[src/rtl/start_sprite_renderer.sv]
// rtl/start_sprite_renderer.sv - composites the magnified "start" sprite ROM over the background pixel stream
// Optional feature macro: START_BLINK_EN (frame-synchronous blink of the sprite).
module start_sprite_renderer #(
    parameter int          SPRITE_W     = 32,
    parameter int          SPRITE_H     = 16,
    parameter int          SCALE_SHIFT  = 2,
    parameter logic [11:0] KEY_COLOR    = 12'hFFF,
    parameter int          INIT_X       = 256,
    parameter int          INIT_Y       = 200,
    parameter int          BLINK_FRAMES = 30
) (
    input  logic        clk,
    input  logic        reset,
    input  logic        video_on,
    input  logic [9:0]  x,
    input  logic [9:0]  y,
    input  logic        frame_tick,
    input  logic        pos_load,
    input  logic [9:0]  pos_x,
    input  logic [9:0]  pos_y,
    input  logic [11:0] bg_rgb,
    output logic [9:0]  rom_row,
    output logic [9:0]  rom_col,
    input  logic [11:0] rom_color,
    output logic [11:0] rgb_out,
    output logic        sprite_on
);

    // Screen-space size of the magnified sprite.
    localparam logic [10:0] BOX_W      = 11'(SPRITE_W << SCALE_SHIFT);
    localparam logic [10:0] BOX_H      = 11'(SPRITE_H << SCALE_SHIFT);
    localparam logic [7:0]  BLINK_LAST = 8'(BLINK_FRAMES - 1);

    logic [9:0]  cur_x, cur_y;
    logic [9:0]  pend_x, pend_y;
    logic        pend_valid;
    logic [10:0] dx, dy;
    logic        in_box;
    logic        in_box_d, video_on_d;
    logic [11:0] bg_rgb_d;
    logic        visible;

    // Position is staged and only committed at a frame boundary so a frame is never torn.
    // A load in the same cycle as frame_tick wins and waits for the next tick.
    always_ff @(posedge clk) begin
        if (reset) begin
            cur_x      <= 10'(INIT_X);
            cur_y      <= 10'(INIT_Y);
            pend_x     <= 10'(INIT_X);
            pend_y     <= 10'(INIT_Y);
            pend_valid <= 1'b0;
        end else if (pos_load) begin
            pend_x     <= pos_x;
            pend_y     <= pos_y;
            pend_valid <= 1'b1;
        end else if (frame_tick && pend_valid) begin
            cur_x      <= pend_x;
            cur_y      <= pend_y;
            pend_valid <= 1'b0;
        end
    end

    // Stage 0: sprite-relative offsets; a negative offset sets bit 10, so the left/top
    // neighbourhood never wraps into the box and the right/bottom edge is clipped by the raster.
    always_comb begin
        dx      = {1'b0, x} - {1'b0, cur_x};
        dy      = {1'b0, y} - {1'b0, cur_y};
        in_box  = video_on && !dx[10] && (dx < BOX_W) && !dy[10] && (dy < BOX_H);
        rom_col = in_box ? (dx[9:0] >> SCALE_SHIFT) : 10'd0;
        rom_row = in_box ? (dy[9:0] >> SCALE_SHIFT) : 10'd0;
    end

    // Stage 1 delays the side-band so it lines up with the ROM's registered output,
    // and stage 2 selects sprite or background into the output registers.
    always_ff @(posedge clk) begin
        if (reset) begin
            in_box_d   <= 1'b0;
            video_on_d <= 1'b0;
            bg_rgb_d   <= 12'd0;
            rgb_out    <= 12'd0;
            sprite_on  <= 1'b0;
        end else begin
            in_box_d   <= in_box;
            video_on_d <= video_on;
            bg_rgb_d   <= bg_rgb;
            if (!video_on_d) begin
                rgb_out   <= 12'd0;
                sprite_on <= 1'b0;
            end else if (in_box_d && visible && (rom_color != KEY_COLOR)) begin
                rgb_out   <= rom_color;
                sprite_on <= 1'b1;
            end else begin
                rgb_out   <= bg_rgb_d;
                sprite_on <= 1'b0;
            end
        end
    end

`ifdef START_BLINK_EN
    logic [7:0] blink_cnt;

    // Blink phase changes only on frame_tick, so every frame is drawn wholly on or off.
    always_ff @(posedge clk) begin
        if (reset) begin
            blink_cnt <= 8'd0;
            visible   <= 1'b1;
        end else if (frame_tick) begin
            if (blink_cnt == BLINK_LAST) begin
                blink_cnt <= 8'd0;
                visible   <= ~visible;
            end else begin
                blink_cnt <= blink_cnt + 8'd1;
            end
        end
    end
`else
    logic unused_blink;

    // Without blinking the sprite is always shown.
    assign visible      = 1'b1;
    assign unused_blink = ^BLINK_LAST;
`endif

endmodule

[config.mk]
export PLATFORM = asap7
export DESIGN_NAME = start_sprite_renderer
export DESIGN_NICKNAME = d
export VERILOG_FILES = /design/src/rtl/start_sprite_renderer.sv
export SDC_FILE = /design/constraint.sdc
export NUM_CORES = 1
export LEC_CHECK = 0
export BUFFER_PORTS_ARGS = -buffer_cell BUFx2_ASAP7_75t_R
export CAP_MARGIN = 25
export CELL_PAD_IN_SITES_DETAIL_PLACEMENT = 1
export CELL_PAD_IN_SITES_GLOBAL_PLACEMENT = 1
export CORE_ASPECT_RATIO = 2
export CORE_MARGIN = 2.5
export CORE_UTILIZATION = 45
export CORNER = TC
export DETAILED_ROUTE_END_ITERATION = 8
export GPL_TIMING_DRIVEN = 0
export HOLD_SLACK_MARGIN = 10.0
export PLACE_DENSITY_LB_ADDON = 0.2
export RECOVER_POWER = 100
export SLEW_MARGIN = 20
export SYNTH_ARGS = -nofsm -noshare
export SYNTH_HDL_FRONTEND = slang
export SYNTH_SLANG_ARGS = --single-unit
[constraint.sdc]
# times in ps, capacitances in fF
create_clock -name clk -period 995 [get_ports clk]
set_clock_uncertainty 5 [all_clocks]
set_input_delay 199 -clock clk [delete_from_list [all_inputs] [get_ports clk]]
set_output_delay 199 -clock clk [all_outputs]
set_load 1 [all_outputs]
* Yosys cells after proc, flatten, opt, wreduce, memory -nomap -nowiden
Cells that the tools add are included.
** Word-level totals
- Bits in registers :: 68
- Word-level logic and storage cells :: 34
- Input bits :: 69
** Cells by class
- $lt $le $gt $ge :: 2
- Reductions and logical operators :: 11
- Bitwise logic cells :: 2
- Add/subtract/negate cells :: 2
- Equal/unequal tests :: 1
- Muxes and demuxes :: 6
** Operator list (count)
- 10-bit by 10-bit subtractor with 11-bit output :: 2
- 8-bit 2-to-1 mux :: 2
- 12-bit 2-to-1 mux :: 1
- 12-bit inequality test (second input constant) :: 1
- 11-bit by 7-bit < comparator with 1-bit output (second input constant) :: 1
- 11-bit by 8-bit < comparator with 1-bit output (second input constant) :: 1
- 1-bit logical AND :: 6
- 1-bit 2-to-1 mux :: 3
- 1-bit zero test :: 2
- 1-bit inverter :: 2
- 2-bit AND reduction :: 1
- 2-bit nonzero test :: 1
- 2-bit OR reduction :: 1

* Logic depth before layout (Yosys ltp)
Gate-level depths: netlist (run 1).
- Word-level depth :: 7
- Gate-level depth with buffers :: 7

* Worst setup path after synthesis (run 1)
OpenSTA, ideal clock, no wires.
- Path type :: in2out
- From :: in x[3]
- To :: out rom_col[3]
- Arrival :: 430.9 ps
- Path slack :: 360.1 ps
- Required time :: 791.0 ps
- Buffers on the path :: 0
- Stages on the path :: 7
- Cells stage by stage :: XOR2x1 > OA211x2 > OA21x2 > AO21x2 > XNOR2x1 > AND5x2 > AND5x1
** Between the ends
- Longest elaborated chain between the ends :: 7
- Elaborated cells on any way between the ends :: 8
** RTL lines
- from (decl) :: RTL line 15 : input logic [9:0] x,
- 10-bit by 10-bit subtractor with 11-bit output * :: RTL line 66 : dx = {1'b0, x} - {1'b0, cur_x};
- parallel branches: the longest is 5 deep, another holds 11-bit by 8-bit < comparator with 1-bit output
- 8-bit 2-to-1 mux * :: RTL line 69 : rom_col = in_box ? (dx[9:0] >> SCALE_SHIFT) : 10'd0;
- to (decl) :: RTL line 23 : output logic [9:0] rom_col,
Mark *: on every way between the ends.

* Worst setup path in the final report (run 1)
- From :: in x[3]
- To :: out rom_col[2]
Same word-level chain as after synthesis.

==> results_dict.tcl, run 1 <==
set metrics [dict create \
    drtIter0Drc 72 \
    cp-start-kind "primary input" \
    ys.flop_type "DFFHQNx1" \
    slew_headroom 0.759 \
    clk_latency_ps 63 \
    grt_max_degree 12 \
    vdd_drop_max_v 0.000810 \
    drive_gt1_frac 0.543 \
    reg2reg_slack_ps 646 \
    htreeDepth 3 \
    cts_sinks 68 \
    cts_buffers 9 \
    ys_async_sr_fraction 0 \
    cts_resized 0 \
    track_usage 0.0592 \
    timing.fmax_mhz 1410 \
    gp_congestion 0.516 \
    clkTransAtPathRegs_ps 21 \
    crit_required_ps 791 \
    m3WireLength_um 624 \
    grt_overflow 0 \
    finish.net_count 565 \
    synth.distinct_cells 36 \
    rr_worst_depth 7 \
    path_max_fanout 10 \
    dieArea_sq_um 253 \
    place_inst 595 \
    drc 0 \
    grt_pass1_vias 3856 \
    yosysWarnings 1 \
    hold_violations 0 \
    syn2layout_area_growth_pct 24.2 \
    slew_viol_final 0 \
    ctsHoldBuffers 0 \
    worstPathArrival_ps 507 \
    drt_wl_total_um 1230 \
    crit_path_end_kind "output pin" \
    hp-class "reg -> reg" \
    root_buffer "BUFx4" \
    rsz0062_at_grt "no" \
    grt_first_pass_wirelength_um 1900 \
    cts_tree "done" \
    holdWs_ps 59.6 \
    die_x_um 12.6 \
    synthesis.area_sq_um 51.6 \
    io_pins 102 \
    drt-vias-per-instance 5.99 \
    drt-m2-wl_um 387 \
    fin_tns_setup_ps 0 \
    synth_cells 385 \
    drv_cap 0 \
    m4_length_um 102 \
    dp_hpwl_um 1080 \
    leakagePower_nw 55.1 \
    path_class "in -> out" \
    instances_no_fill 611 \
    fin_crit_sh 0.715 \
    drtPass1Iterations 2 \
    core_area_sq_um 111 \
    top_layer_used "M5" \
    setup_viol_count_final 0 \
    synth-seq-cells 68 \
    die_y_um 20.1 \
    ys_seq_area_frac 0.384 \
    drt-wirelength-per-cell_um 2.01 \
    ant_nets 0 \
    power.density_nw_per_um2 3080 \
    port_buffers 90 \
    status "finished, final reports clean" \
    worst_slew_pin_slew_ps 77.1 \
    synth.avg_cell_area_sq_um 0.134 \
    num_vias 3658 \
    antenna-diode-count 0 \
    hold_depth 2 \
    rows 55 \
    start_util 0.463 \
    finalCriticalPeriod_ps 711 \
    cts_setup_buffers 0 \
    clockBufferDepth 2 \
]
==> synth_stat cells, drive strengths merged, types with 3 or more instances <==
cell type	instances	area share
XNOR2	9	0.029
XOR2	20	0.063
AO21	18	0.031
OR3	5	0.0085
AND2	27	0.046
AND4	10	0.021
NAND2	61	0.10
OA211	51	0.12
MAJ	9	0.023
INV	35	0.030
BUF	29	0.041
DFFHQN	68	0.38
AND5	6	0.017
OR2	10	0.017
AO22	3	0.0076
AND3	4	0.0068
OA21	3	0.0059
==> flip-flops by register name, indices dropped and copies added (netlist names) <==
register,flops
pend_y,10
sprite_on,1
bg_rgb_d,12
video_on_d,1
pend_x,10
pend_valid,1
cur_x,10
cur_y,10
in_box_d,1
rgb_out,12
==> worst max-delay path, stage by stage <==
cell and delay, ps:
BUFx2 21, XOR2x1 30, OA211x2 45, OA21x2 29, AO21x2 28, XNOR2x1 13
AND5x1 69, AND5x1 50, BUFx2 21
==> cells in the final DEF, fill, tap and decap left out, types with 3 or more instances in the layout <==
cell type,synthesis,final
AND2x2,27,27
AND3x1,4,4
AND4x1,4,4
AND4x2,6,6
AND5x1,5,6
AO21x1,17,17
AO22x1,3,3
BUFx2,29,121
BUFx4,0,9
DFFHQNx1,68,68
INVx1,35,35
MAJx2,8,8
NAND2x1,61,61
OA211x2,51,51
OA21x2,3,3
OR2x2,10,10
OR3x1,5,5
TIELOx1,1,11
XNOR2x1,3,3
XNOR2x2,6,6
XOR2x1,3,3
XOR2x2,17,17
==> cell families (layout without fill, tap and decap cells) <==
kind of cell / Yosys count / count (layout) / share of synthesized area
AND/OR/NAND/NOR: 124 / 124 / 0.221
AO/OA/AOI/OAI: 90 / 90 / 0.208
flip-flops: 68 / 68 / 0.384
buffers and inverters: 64 / 170 / 0.0706
XOR/XNOR: 29 / 29 / 0.0918
adder cells (fa/ha/maj): 9 / 9 / 0.0232
other: 1 / 11 / 0.000847
==> per-layer routing <==
layer,vias up,track usage
M7,-,0
M6,0,0
M5,0,0.0400
M4,58,0.0287
M3,137,0.127
M2,1953,0.0936
M1,1510,-
==> final timing paths <==
path                      to        from
setup / recovery  rom_col[2]        x[3]
setup reg to reg    in_box_d    cur_x[3]
hold / removal     sprite_on  video_on_d
hold reg to reg    sprite_on  video_on_d
==> metrics by stage <==
stage | total power (W) | setup WS [ps] | utilization | cell area (sq um)
2_1_floorplan | 0.000115 | 360 | - | 52.1
3_3_place_gp | 0.000123 | 302 | 0.555 | 61.8
3_5_place_dp | 0.000124 | 299 | 0.555 | 61.8
4_1_cts | 0.000198 | 298 | 0.577 | 64.3
5_1_grt | 0.000203 | 275 | 0.575 | 64.1
6_report | 0.000197 | 284 | 0.575 | 64.1
==> cell type report <==
| class | instances | area [sq um] |
|---|---|---|
| clock buffers | 16 | 2.46 |
| tie cells | 11 | 0.481 |
| multi-input cells | 252 | 27.9 |
| well taps | 110 | 3.21 |
| flip-flops and latches | 68 | 19.8 |
| fillers | 864 | 47.3 |
| plain buffers | 29 | 2.11 |
| inverters | 35 | 1.53 |
| repair buffers | 90 | 6.56 |
==> report_power, final <==
| part | switching, W | internal, W |
|---|---|---|
| Combinational | 0.0000147 | 0.0000190 |
| Clock | 0.0000285 | 0.0000483 |
| Sequential | 0.00000282 | 0.0000840 |
Note: power is estimated with default switching activity, not from simulation.
==> inputs of run 2 (changes only) <==
--- a/config.mk
+++ b/config.mk
@@ -11,7 +11,7 @@
 export CELL_PAD_IN_SITES_GLOBAL_PLACEMENT = 1
 export CORE_ASPECT_RATIO = 2
 export CORE_MARGIN = 2.5
-export CORE_UTILIZATION = 45
+export CORE_UTILIZATION = 42
 export CORNER = TC
 export DETAILED_ROUTE_END_ITERATION = 8
 export GPL_TIMING_DRIVEN = 0
==> constraint.sdc (replaced) <==
# times in ps, capacitances in fF
create_clock -name clk -period 710 [get_ports clk]
set_clock_uncertainty 5 [all_clocks]
set_input_delay 142 -clock clk [delete_from_list [all_inputs] [get_ports clk]]
set_output_delay 142 -clock clk [all_outputs]
set_load 1 [all_outputs]
==> results_dict.tcl, run 2 (synthesis gave the netlist of run 1 again) <==
set metrics [dict create \
    status "finished, final reports clean" \
    clk_latency_ps 63 \
    path_class "in -> out" \
    vdd_drop_max_v 0.00103 \
    ant_nets 0 \
    die_x_um 12.8 \
    fin_crit_sh 0.844 \
    die_y_um 20.7 \
    drtPass1Iterations 4 \
    cts_tree "done" \
    ctsHoldBuffers 0 \
    grt_pass1_vias 3938 \
    final_common_cell "BUFx2" \
    drv_cap 0 \
    drt_wl_total_um 1230 \
    grt_first_pass_wirelength_um 1910 \
    start_util 0.432 \
    worstPathArrival_ps 452 \
    cts_setup_buffers 0 \
    fill_cells 865 \
    port_buffers 90 \
    drt-wirelength-per-cell_um 2.01 \
    cts_resized 0 \
    dp_hpwl_um 1080 \
    htreeDepth 3 \
    rows 57 \
    slew_viol_final 0 \
    crit_required_ps 563 \
    clkTransAtPathRegs_ps 22 \
    cts_buffers 9 \
    num_vias 3637 \
    fin_tns_setup_ps 0 \
    hold_violations 0 \
    worst_slew_pin_slew_ps 77.3 \
    path_max_fanout 10 \
    io_pins 102 \
    dieArea_sq_um 266 \
    power.density_nw_per_um2 4330 \
    top_regs "bg_rgb_d x12, rgb_out x12" \
    gp_congestion 0.544 \
    core_area_sq_um 120 \
    timing.fmax_mhz 1670 \
    grt_overflow 0 \
    cp-start-kind "primary input" \
    drt-vias-per-instance 5.92 \
    cts_sinks 68 \
    finalCriticalPeriod_ps 599 \
    antenna-diode-count 0 \
    most-common-layout-cells "BUFx2, DFFHQNx1, NAND2x1" \
    slew_headroom 0.758 \
    drc 0 \
    holdWs_ps 57.8 \
    grt_max_degree 12 \
    power_w 0.000278 \
    track_usage 0.0573 \
    crit_path_end_kind "output pin" \
    drtIter0Drc 83 \
    setup_viol_count_final 0 \
    syn2layout_area_growth_pct 24.5 \
    hp-class "reg -> reg" \
    finish.net_count 565 \
    drive_gt1_frac 0.542 \
    rsz0062_at_grt "no" \
    root_buffer "BUFx4" \
    leakagePower_nw 55.2 \
    clockBufferDepth 2 \
]
[run 2: cell types whose count changed in the layout (fill, tap and decap cells not counted), sizes merged]
cell,change
BUF,-1
[run 2: through the flow]
stage | std cells | util | cell area [sq um] | setup WS, ps
after global placement | 599 | 0.518 | 62.0 | 130
after detailed placement | 599 | 0.518 | 62.0 | 125
after global routing | 614 | 0.537 | 64.3 | 102
after CTS | 614 | 0.538 | 64.4 | 125
final | 614 | 0.537 | 64.3 | 111
after floorplan | 395 | - | 52.1 | 189
[run 2: power by group]
part	total, W	internal [W]	switching [W]
registers	0.000122	0.000118	0.00000391
clock network	0.000109	0.0000696	0.0000398
logic	0.0000473	0.0000266	0.0000207
[run 2: metal layers]
metal / wire length, um / vias to the layer above / GRT usage
M7: 0 / - / 0
M2: 362 / 1910 / 0.0871
M6: 0 / 0 / 0
M4: 141 / 65 / 0.0310
M1: - / 1510 / -
M3: 604 / 152 / 0.119
M5: 126 / 0 / 0.0433
[run 2: critical path: stages]
cell     delay, ps
BUFx2           21
XOR2x1          30
OA211x2         45
OA21x2          30
AO21x2          29
XNOR2x1         13
AND5x1          69
AND5x1          51
BUFx2           22
[run 2: final timing paths]
kind / startpoint / slack [ps] / end / cells after the start
setup reg to reg: cur_x[3] / 359 / in_box_d / 7
hold / removal: video_on_d / 58 / sprite_on / 2
hold reg to reg: video_on_d / 58 / sprite_on / 2
setup / recovery: x[3] / 111 / rom_col[2] / 9
[run 2: cell type report]
| cell class | instances | area, sq um | share of cell area |
|---|---|---|---|
| Multi-Input combinational cell | 252 | 27.9 | 0.435 |
| Sequential cell | 68 | 19.8 | 0.309 |
| Timing Repair Buffer | 90 | 6.56 | 0.102 |
| Tap cell | 114 | 3.32 | 0.0517 |
| Clock buffer | 15 | 2.48 | 0.0386 |
| Buffer | 29 | 2.11 | 0.0329 |
| Inverter | 35 | 1.53 | 0.0238 |
| Tie cell | 11 | 0.481 | 0.00749 |
==> inputs of run 3 (changes only) <==
--- a/config.mk
+++ b/config.mk
@@ -11,7 +11,7 @@
 export CELL_PAD_IN_SITES_GLOBAL_PLACEMENT = 1
 export CORE_ASPECT_RATIO = 2
 export CORE_MARGIN = 2.5
-export CORE_UTILIZATION = 42
+export CORE_UTILIZATION = 38
 export CORNER = TC
 export DETAILED_ROUTE_END_ITERATION = 8
 export GPL_TIMING_DRIVEN = 0
==> constraint.sdc (replaced) <==
# times in ps, capacitances in fF
create_clock -name clk -period 540 [get_ports clk]
set_clock_uncertainty 5 [all_clocks]
set_input_delay 108 -clock clk [delete_from_list [all_inputs] [get_ports clk]]
set_output_delay 108 -clock clk [all_outputs]
set_load 1 [all_outputs]
==> results_dict.tcl, run 3 (synthesis gave the netlist of run 1 again) <==
set metrics [dict create \
    setup_slack_ps 17.9 \
    cp-start-kind "register" \
    m4_length_um 126 \
    fill_cells 913 \
    seqPwrFrac 0.448 \
    core_area_sq_um 132 \
    cts_setup_buffers 0 \
    drtIter0Drc 64 \
    antenna-diode-count 0 \
    rows 60 \
    drtPass1Iterations 4 \
    die_y_um 21.5 \
    fin_tns_setup_ps 0 \
    final_common_cell "BUFx2" \
    gp_congestion 0.522 \
    m3WireLength_um 616 \
    timing.fmax_mhz 1920 \
    most-common-layout-cells "BUFx2, DFFHQNx1, NAND2x1" \
    cts_sinks 68 \
    fin_crit_sh 0.967 \
    power_w 0.000357 \
    pwr-share-comb 0.175 \
    ant_nets 0 \
    grt_overflow 0 \
    vdd_drop_max_v 0.00159 \
    finish.net_count 565 \
    leakagePower_nw 55.0 \
    start_util 0.391 \
    crit_path_end_kind "output pin" \
    port_buffers 90 \
    worstPathArrival_ps 409 \
    place_area_sq_um 62.1 \
    io_pins 102 \
    swShare 0.260 \
    num_vias 3569 \
    setup_viol_count_final 0 \
    cts_buffers 9 \
    clockBufferDepth 2 \
    dp_hpwl_um 1090 \
    drt-vias-per-instance 5.75 \
    drc 0 \
    clk_latency_ps 65 \
    cts_resized 0 \
    worst_slew_pin_slew_ps 60.5 \
    ctsHoldBuffers 0 \
    syn2layout_area_growth_pct 24.8 \
    top_regs "bg_rgb_d x12, rgb_out x12" \
    hp-class "in -> reg" \
    holdWs_ps 55.2 \
    p_int_w 0.000264 \
    die_x_um 13.2 \
    root_buffer "BUFx4" \
    hold_violations 0 \
    track_usage 0.0532 \
    path_class "reg -> out" \
    grt_first_pass_wirelength_um 1900 \
    clkTransAtPathRegs_ps 26 \
    cts_tree "done" \
    crit_required_ps 427 \
    htreeDepth 3 \
    drt-wirelength-per-cell_um 1.99 \
    drv_cap 0 \
    grt_max_degree 14 \
    drt-m2-wl_um 402 \
    drt_wl_total_um 1240 \
    status "finished, final reports clean" \
    rsz0062_at_grt "no" \
    path_max_fanout 10 \
    top_layer_used "M5" \
    postLayoutCellArea_sq_um 64.5 \
    dp_slack_ps 26.8 \
    p_clk_frac 0.378 \
    drive_gt1_frac 0.545 \
    grt_pass1_vias 3753 \
    netSwitchingPower_w 0.0000926 \
    slew_headroom 0.811 \
    slew_viol_final 0 \
    dieArea_sq_um 285 \
    finalCriticalPeriod_ps 522 \
    power.density_nw_per_um2 5540 \
]
-- run 3: changes by cell type in the layout (fill, tap and decap cells not counted), sizes merged --
| cell | previous run | this run |
|---|---|---|
| BUF | 134 | 131 |
| INV | 35 | 39 |
-- run 3: per-stage QoR --
stage               std cells   util
finish                    621  0.488
global route              621  0.488
CTS                       621  0.488
detailed placement        605  0.470
global placement          605  0.470
floorplan                 395      -
-- run 3: metal layers --
| layer | global-route usage | up-vias |
|---|---|---|
| M5 | 0.0281 | 0 |
| M2 | 0.0891 | 1848 |
| M7 | 0 | - |
| M3 | 0.113 | 157 |
| M4 | 0.0294 | 51 |
| M6 | 0 | 0 |
| M1 | - | 1513 |
-- run 3: power by group through the flow --
stage               clock [W]  sequential, W  combinational (W)
floorplan                   0       0.000165          0.0000463
global placement            0       0.000166          0.0000615
detailed placement          0       0.000166          0.0000625
CTS                  0.000136       0.000160          0.0000626
global route         0.000140       0.000160          0.0000658
finish               0.000135       0.000160          0.0000623
-- run 3: final timing paths --
| kind | slack (ps) | start | to | cells past startpoint |
|---|---|---|---|---|
| worst min register to register | 59 | video_on_d | sprite_on | 2 |
| worst max register to register | 204 | cur_y[3] | in_box_d | 7 |
| worst min-delay path | 55 | bg_rgb[1] | bg_rgb_d[1] | 2 |
| worst max-delay path | 18 | cur_x[3] | rom_col[4] | 8 |
-- run 3: layout make-up --
class,count,area (sq um),share of cell area
Multi-Input combinational cell,252,28.1,0.436
Tie cell,11,0.481,0.00746
Timing Repair Buffer,90,6.56,0.102
Buffer,29,2.11,0.0328
Sequential cell,68,19.8,0.308
Clock inverter,4,0.408,0.00633
Inverter,35,1.53,0.0238
Tap cell,120,3.50,0.0543
Clock buffer,12,1.91,0.0296
-- run 3: worst max-delay path, stage by stage, from the launching register on --
cell and delay [ps]:
DFFHQNx1 69, XOR2x1 35, OA211x2 44, OA21x2 29, AO21x2 29, XNOR2x1 14
AND5x2 56, AND5x1 46, BUFx2 21
